===== src/rtl/r_channel.sv =====
// OBI R-channel response stage: buffers controller completions in a small circular FIFO,
// returns them to the master over rvalid/rready and throttles A-channel acceptance via internal_gnt.
module r_channel #(
    parameter int DATA_WIDTH      = 32,
    parameter int FIFO_DEPTH      = 2,
    parameter int MAX_OUTSTANDING = 2
) (
    input  logic                  clk,
    input  logic                  rst_n,
    // A-channel side
    input  logic                  a_fire,
    output logic                  internal_gnt,
    // controller completion side
    input  logic                  ctrl_valid,
    output logic                  ctrl_ready,
    input  logic [DATA_WIDTH-1:0] ctrl_rdata,
    input  logic                  ctrl_err,
    // OBI R channel
    output logic                  obi_rvalid,
    input  logic                  obi_rready,
    output logic [DATA_WIDTH-1:0] obi_rdata,
    output logic                  obi_err,
    // status
    output logic                  spurious_rsp
);

    // Handshakes: a transfer happens on a rising edge where valid && ready are both high.
    // obi_rvalid never drops and the head entry never changes until that transfer.

    localparam int OCW  = $clog2(MAX_OUTSTANDING + 1);
    localparam int FCW  = $clog2(FIFO_DEPTH + 1);
    localparam int PW   = (FIFO_DEPTH > 1) ? $clog2(FIFO_DEPTH) : 1;
    localparam int EW   = DATA_WIDTH + 1;
    localparam int CMPW = (OCW > FCW) ? OCW : FCW;

    logic [OCW-1:0] out_cnt_q,  out_cnt_d;
    logic [FCW-1:0] fifo_cnt_q, fifo_cnt_d;
    logic [PW-1:0]  wr_ptr_q,   wr_ptr_d;
    logic [PW-1:0]  rd_ptr_q,   rd_ptr_d;
    logic           spurious_q, spurious_d;
    logic [EW-1:0]  mem_q [FIFO_DEPTH];

    logic full;
    logic empty;
    logic r_fire;
    logic push_req;
    logic nothing_pending;
    logic push;
    logic pop;

    function automatic logic [PW-1:0] ptr_inc(input logic [PW-1:0] p);
        if (p == PW'(FIFO_DEPTH - 1)) begin
            return '0;
        end
        return p + PW'(1);
    endfunction

    // Status and output decode, all from registered state (no ctrl->obi combinational path).
    always_comb begin
        full            = (fifo_cnt_q == FCW'(FIFO_DEPTH));
        empty           = (fifo_cnt_q == '0);
        ctrl_ready      = !full;
        internal_gnt    = (out_cnt_q < OCW'(MAX_OUTSTANDING));
        obi_rvalid      = !empty;
        {obi_err, obi_rdata} = mem_q[rd_ptr_q];
        spurious_rsp    = spurious_q;
        r_fire          = obi_rvalid && obi_rready;
        push_req        = ctrl_valid && ctrl_ready;
        // Every outstanding request already has its answer buffered: a new completion is bogus.
        nothing_pending = (CMPW'(out_cnt_q) == CMPW'(fifo_cnt_q));
        push            = push_req && !nothing_pending;
        pop             = r_fire;
    end

    always_comb begin
        out_cnt_d  = out_cnt_q;
        fifo_cnt_d = fifo_cnt_q;
        wr_ptr_d   = wr_ptr_q;
        rd_ptr_d   = rd_ptr_q;
        spurious_d = spurious_q;

        unique case ({a_fire, r_fire})
            2'b10: begin
                if (out_cnt_q != OCW'(MAX_OUTSTANDING)) begin
                    out_cnt_d = out_cnt_q + OCW'(1);
                end
            end
            2'b01: begin
                if (out_cnt_q != '0) begin
                    out_cnt_d = out_cnt_q - OCW'(1);
                end
            end
            default: ;
        endcase

        unique case ({push, pop})
            2'b10:   fifo_cnt_d = fifo_cnt_q + FCW'(1);
            2'b01:   fifo_cnt_d = fifo_cnt_q - FCW'(1);
            default: ;
        endcase

        if (push) begin
            wr_ptr_d = ptr_inc(wr_ptr_q);
        end
        if (pop) begin
            rd_ptr_d = ptr_inc(rd_ptr_q);
        end
        if (push_req && nothing_pending) begin
            spurious_d = 1'b1;
        end
    end

    always_ff @(posedge clk or negedge rst_n) begin
        if (!rst_n) begin
            out_cnt_q  <= '0;
            fifo_cnt_q <= '0;
            wr_ptr_q   <= '0;
            rd_ptr_q   <= '0;
            spurious_q <= 1'b0;
            for (int i = 0; i < FIFO_DEPTH; i++) begin
                mem_q[i] <= '0;
            end
        end else begin
            out_cnt_q  <= out_cnt_d;
            fifo_cnt_q <= fifo_cnt_d;
            wr_ptr_q   <= wr_ptr_d;
            rd_ptr_q   <= rd_ptr_d;
            spurious_q <= spurious_d;
            if (push) begin
                mem_q[wr_ptr_q] <= {ctrl_err, ctrl_rdata};
            end
        end
    end

endmodule


===== config.mk =====
export PLATFORM = ihp-sg13g2
export DESIGN_NAME = r_channel
export DESIGN_NICKNAME = d
export VERILOG_FILES = /design/src/rtl/r_channel.sv
export SDC_FILE = /design/constraint.sdc
export NUM_CORES = 1
export LEC_CHECK = 0
export BUFFER_PORTS_ARGS = -buffer_cell sg13g2_buf_2
export CELL_PAD_IN_SITES_DETAIL_PLACEMENT = 1
export CELL_PAD_IN_SITES_GLOBAL_PLACEMENT = 1
export CORE_MARGIN = 24
export CORE_UTILIZATION = 46
export DETAILED_ROUTE_END_ITERATION = 8
export PLACE_DENSITY_LB_ADDON = 0.3
export SLEW_MARGIN = 20
export SYNTH_ARGS = -nofsm -noshare
export SYNTH_HDL_FRONTEND = slang
export SYNTH_SLANG_ARGS = --single-unit

===== constraint.sdc =====
create_clock -name clk -period 1.2 [get_ports clk]
set_input_delay 0.12 -clock clk [delete_from_list [all_inputs] [get_ports clk]]
set_output_delay 0.12 -clock clk [all_outputs]
set_load 0.01 [all_outputs]

==> flow_summary.toml, run 1 <==
[critical_path]
r2r_cells = 6
r2r-end = "mem_q[1]"
crit_path_end_kind = "flip-flop"
crit_required_ns = 1.41
startpoint_type = "flip-flop"
critical_path_arrival_ns = 1.35
critical_path_class = "reg -> reg"
r2r_slack_ns = 0.06
r2r-start = "out_cnt_q[1]"
critPathMaxFanout = 6

[clock_network]
cts-root-buf = "buf_4"
path_clk_slew_ns = 0.03
cts_buffers = 17
clockBufferDepth = 2
tritoncts = "built"
cts.sinks = 73
insertion_delay_ns = 0.33
post-cts-setup-buffers = 0
htreeDepth = 4

[cells_and_area]
nets = 432
drive_above_1_share = 0.291
seqCellArea_sq_um = 3580
fill_cells = 732
multi_input_area_sq_um = 2330
area_growth_pct = 29.6
mostFrequentLayoutCell = "mux2_1"
final_cell_mix = "mux2_1, buf_2, dfrbpq_1, dlygate4sd3_1, buf_8"
n_antenna_cell = 0

[worst_hold_path]
hp-class = "in -> reg"
worstHoldEndpoint = "out_cnt_q[1]"
whs_path_depth = 4
worstHoldStart = "a_fire"

[logic_synthesis]
synth_top_cell_area_share = 0.576
yosys.cell_types.count = 27
synth_top_cells_by_area = "dfrbpq_1, mux2_1, buf_8"
ys_ff_latch = 73
netlist_area_sq_um = 6210
synth.avg_cell_area_sq_um = 25.7
synth_fp_nets = 280
seq_area_frac_synth = 0.576
syn_inst = 242
yosys.area.top_type = "dfrbpq_1"
ys_warn_count = 1

[drt]
routedWlPerCell_um = 30.5
viasPerCell = 5.78
drc = 0
vias = 2306
drt-pass1-iter-count = 4
antenna_left = 0
drt_iter0_drc = 78
wl_um = 12200

[outcome]
violations = "fanout limit"
outcome = "finished with violations"

[global_route]
grt_remaining_overflow = 0
grt_util_all_layers = 0.0635
grt_max_degree = 17
grt_pass1_vias = 2705
grt_antenna_before_repair = 0
grt_busiest_layer = "Metal2"
grt_pass1_wl_um = 18800
metal2_usage = 0.160
grt_use_metal4 = 0
grt_use_metal3 = 0.100

[timing]
clock.fmax_mhz = 879
max_slew.worst_pin.slew_ns = 0.249
slew_headroom = 0.901
setup_viol = 0
period_needed_ns = 1.14
min_period_over_period = 0.948
rsz0062_at_grt = "false"
finalMaxSlewViolations = 0
tns_ns = 0
fin_skew_ns = 0.00477
hold_viol_final = 0
drv_fanout = 1

[floorplan]
taps = 0
core-area_sq_um = 13200
fp.dieH_um = 164
die_w_um = 164
pin_count = 75
num_rows = 30
die_area_sq_um = 27000
initial_utilization = 0.471

[place]
gp_congestion = 0.504
place_hpwl_um = 9200
portBuffers = 74

[power]
leakagePower_nw = 362
p_switching_mw = 2.58
p_clk_frac = 0.151
vdd_drop_max_v = 0.0115
combPwrFrac = 0.357
power_switching_share = 0.234
p_int_mw = 8.45
finalPower_mw = 11.0
pwr-share-seq = 0.492
powerDensity_nw_per_um2 = 1370

[flow_run]
cap_violations = 0
-- through the flow --
step	instance area, sq um	util	instances	hold slack [ns]	setup slack (ns)
floorplan	6210	-	242	0.217	0.122
global placement	7030	0.534	341	0.277	0.112
detailed placement	7030	0.534	341	0.280	0.0613
CTS	8030	0.610	399	0.0255	-0.0121
global route	8050	0.611	399	0.0443	0.00333
finish	8050	0.611	399	0.0451	0.0624
-- synthesized netlist by cell type --
master / number
nand3b_1: 1
nand4_1: 1
mux2_2: 1
nor3_1: 1
dfrbpq_1: 73
xnor2_1: 2
nor2_1: 3
inv_1: 4
xor2_1: 1
buf_2: 1
and2_1: 4
o21ai_1: 7
a21oi_1: 5
buf_4: 2
nor2b_1: 4
buf_1: 5
a21o_1: 3
a21oi_2: 1
a22oi_1: 2
buf_8: 7
mux2_1: 102
a221oi_1: 1
or2_1: 2
buf_16: 1
nand2_1: 2
nand2b_1: 5
nand3_1: 1
-- registers in the layout, indices dropped and copies added (netlist names) --
name,cells
fifo_cnt_q,2
mem_q,66
out_cnt_q,2
rd_ptr_q,1
spurious_rsp,1
wr_ptr_q,1
-- final cells by class --
| cell class | count | share of cell area |
|---|---|---|
| Sequential cell | 73 | 0.445 |
| Multi-Input combinational cell | 149 | 0.289 |
| Timing Repair Buffer | 149 | 0.210 |
| Clock buffer | 17 | 0.0487 |
| Clock inverter | 7 | 0.00473 |
| Inverter | 4 | 0.00271 |
-- critical path, cell delays in order, from the launching register on --
cell and delay, ns:
dfrbpq_1 0.22, nand2b_1 0.10, a21oi_1 0.09, o21ai_1 0.13
buf_2 0.16, buf_2 0.15, mux2_1 0.18
-- kinds of logic (layout without fill, tap and decap cells) --
logic type	Yosys count	in the layout	synth area share
AOI/OAI and AO/OA	19	19	0.0318
xor gates and xnor gates	3	3	0.00701
buffers and inverters	20	177	0.0494
DFF	73	73	0.576
muxes	103	103	0.301
and+or+nand+nor	24	24	0.0345
-- how the worst max path moves through the flow --
stage	from	endpoint	cells after the start
global placement	out_cnt_q[1]	mem_q[9]	6
floorplan	fifo_cnt_q[0]	mem_q[35]	6
CTS	rd_ptr_q	obi_rdata[1]	3
detailed placement	out_cnt_q[1]	mem_q[15]	6
finish	out_cnt_q[1]	mem_q[1]	6
global route	out_cnt_q[1]	mem_q[7]	6
-- metal layers --
layer / share of wire / vias up / routed length, um
Metal2: 0.54 / 1057 / 6580
Metal4: 0.0080 / 0 / 97
Metal1: - / 1227 / -
Metal3: 0.45 / 22 / 5480
Metal5: 0 / - / 0
-- power by group through the flow --
| stage | Clock (mW) | Combinational [mW] | Sequential [mW] |
|---|---|---|---|
| 6_report | 1.66 | 3.93 | 5.42 |
| 5_1_grt | 1.81 | 4.28 | 5.55 |
| 4_1_cts | 1.71 | 3.98 | 5.44 |
| 3_5_place_dp | 0 | 3.86 | 5.47 |
| 3_3_place_gp | 0 | 3.77 | 5.43 |
| 2_1_floorplan | 0 | 2.74 | 5.27 |
-- timing repair --
item | in CTS | in global routing
hold buffers | 34 | 0
endpoints found under the setup margin | 25 | 32
gates resized for setup | 6 | 5
endpoints found under the hold margin | 64 | 0
Power figures use the tool's default switching activity.
==> run 2: changes to the inputs <==
- CORE_UTILIZATION: 46 -> 44
==> run 2 against run 1 <==
  * Utilization decreased by 1.2 points
  * Wire length grew 1.9%
  * The run still ends with fanout limit unresolved
  * Critical endpoint is now obi_rdata[12]
  * Count of clock-buffer cells in the layout unchanged
  * Non-clock buffer count unchanged
  * Global-route usage decreased by 0.21 points
  * Largest cell class unchanged
  * Cell area about the same
  * First-iteration DRC count is 12% lower
  * Sequential share of layout area is essentially flat
  * Combinational power is essentially flat
==> flow_summary.toml, run 2 (synthesis results as in run 1) <==
[place]
place_hpwl_um = 9250
post_dp_cell_area_sq_um = 7030
portBuffers = 74
gp_congestion = 0.544
dp_slack_ns = 0.0347

[cells_and_area]
fill_cells = 784
final_area_sq_um = 8060
mostFrequentLayoutCell = "mux2_1"
drive_above_1_share = 0.293
regMostFlops = "mem_q"
nets = 432
reg_top3 = "mem_q (66), fifo_cnt_q (2), out_cnt_q (2)"
largest_reg_flops = 66
n_antenna_cell = 0
area_growth_pct = 29.7
final_cell_mix = "mux2_1, buf_2, dfrbpq_1, dlygate4sd3_1, buf_8"

[drt]
drt-pass1-iter-count = 4
drc = 0
vias = 2308
drt_iter0_drc = 69
wl_um = 12400
antenna_left = 0
viasPerCell = 5.78
routedWlPerCell_um = 31.0

[floorplan]
taps = 0
core-area_sq_um = 13400
initial_utilization = 0.462
num_rows = 30
pin_count = 75
die_area_sq_um = 27800
fp.dieH_um = 167
die_w_um = 167

[timing]
finalMaxSlewViolations = 0
hold_viol_final = 0
holdWs_ns = 0.0247
period_needed_ns = 1.16
min_period_over_period = 0.964
fin_skew_ns = 0.00375
setup_viol = 0
tns_ns = 0
drv_fanout = 1
rsz0062_at_grt = "true"
final.setup.worst_slack_ns = 0.0432
clock.fmax_mhz = 864
slew_headroom = 0.908
max_slew.worst_pin.slew_ns = 0.231

[outcome]
violations = "fanout limit"
outcome = "finished with violations"

[global_route]
grt_remaining_overflow = 0
grt_antenna_before_repair = 0
grt_util_all_layers = 0.0614
grt_max_degree = 17
grt_pass1_vias = 2721
grt_pass1_wl_um = 19200

[critical_path]
crit_path_end_kind = "primary output"
critPathMaxStageDelay_ns = 0.25
critical_path_arrival_ns = 1.04
crit_required_ns = 1.08
cp_num_buf_inv = 2
cp_slowest_cell = "dfrbpq_2"
r2r-start = "out_cnt_q[1]"
cp_cell_sequence = "buf_4 -> mux2_1 -> buf_2"
critPathLaunch = "rd_ptr_q"
critical_path_class = "reg -> out"
startpoint_type = "flip-flop"
critPathMaxFanout = 8
crit_family = "buffers and inverters"

[power]
finalPower_mw = 11.1
powerDensity_nw_per_um2 = 1370
vdd_drop_max_v = 0.0157
leakagePower_nw = 371

[clock_network]
cts-root-buf = "buf_4"
htreeDepth = 4
cts_buffers = 17
path_clk_slew_ns = 0.03
cts.sinks = 73
clockBufferDepth = 2
tritoncts = "built"
insertion_delay_ns = 0.33

[flow_run]
cap_violations = 0

[worst_hold_path]
hp-class = "in -> async"
run 2: changes by cell type in the layout (fill, tap and decap cells not counted):
cell / before / now
buf_1: 19 / 20
buf_2: 84 / 83
buf_8: 23 / 24
dlygate4sd3_1: 34 / 33
inv_1: 11 / 10
inv_2: 0 / 1
run 2: worst paths after layout:
| check | endpoint | slack, ns | cells after the start |
|---|---|---|---|
| worst min-delay path | mem_q[38] | 0.02 | 1 |
| max in group asynchronous | mem_q[47] | 0.80 | 3 |
| worst min register to register | spurious_rsp | 0.29 | 1 |
| min in group clk | out_cnt_q[1] | 0.04 | 4 |
| worst max register to register | mem_q[4] | 0.07 | 6 |
| worst max-delay path | obi_rdata[12] | 0.04 | 3 |
run 2: area by class of cell:
| type | count | area [sq um] | area share |
|---|---|---|---|
| clock inverters | 7 | 38.1 | 0.00473 |
| flip-flops and latches | 73 | 3580 | 0.444 |
| clock buffers | 17 | 392 | 0.0486 |
| multi-input cells | 149 | 2330 | 0.289 |
| repair buffers | 149 | 1700 | 0.211 |
| inverters | 4 | 23.6 | 0.00293 |
run 2: power by group:
part	switching, mW	internal, mW
clock	0.667	1.02
combinational	1.51	2.45
sequential	0.434	4.98
run 2: worst register-to-register path, delay by kind of cell, from the launching register on:
family          cells  stage delay [ns]
buf+inv             2             0.28
flops               1             0.22
compound gates      2             0.24
simple gates        1             0.11
mux                 1             0.16
run 2: routing by layer:
layer	up-vias	global-route usage	wire length (um)
Metal3	14	0.0999	5660
Metal5	-	0	0
Metal1	1228	-	-
Metal4	0	0	42
Metal2	1066	0.151	6680
run 2: timing repair:
action,4_1_cts,5_1_grt
hold buffers,33,0
endpoints found under the setup margin,31,28
setup buffers,0,1
pin swaps,0,1
endpoints found under the hold margin,63,0
gates resized for setup,7,5
run 2: through the flow:
step / std cells / utilization
after floorplan: 242 / -
after CTS: 398 / 0.597
final: 399 / 0.599
after global placement: 341 / 0.523
after detailed placement: 341 / 0.523
after global routing: 399 / 0.599
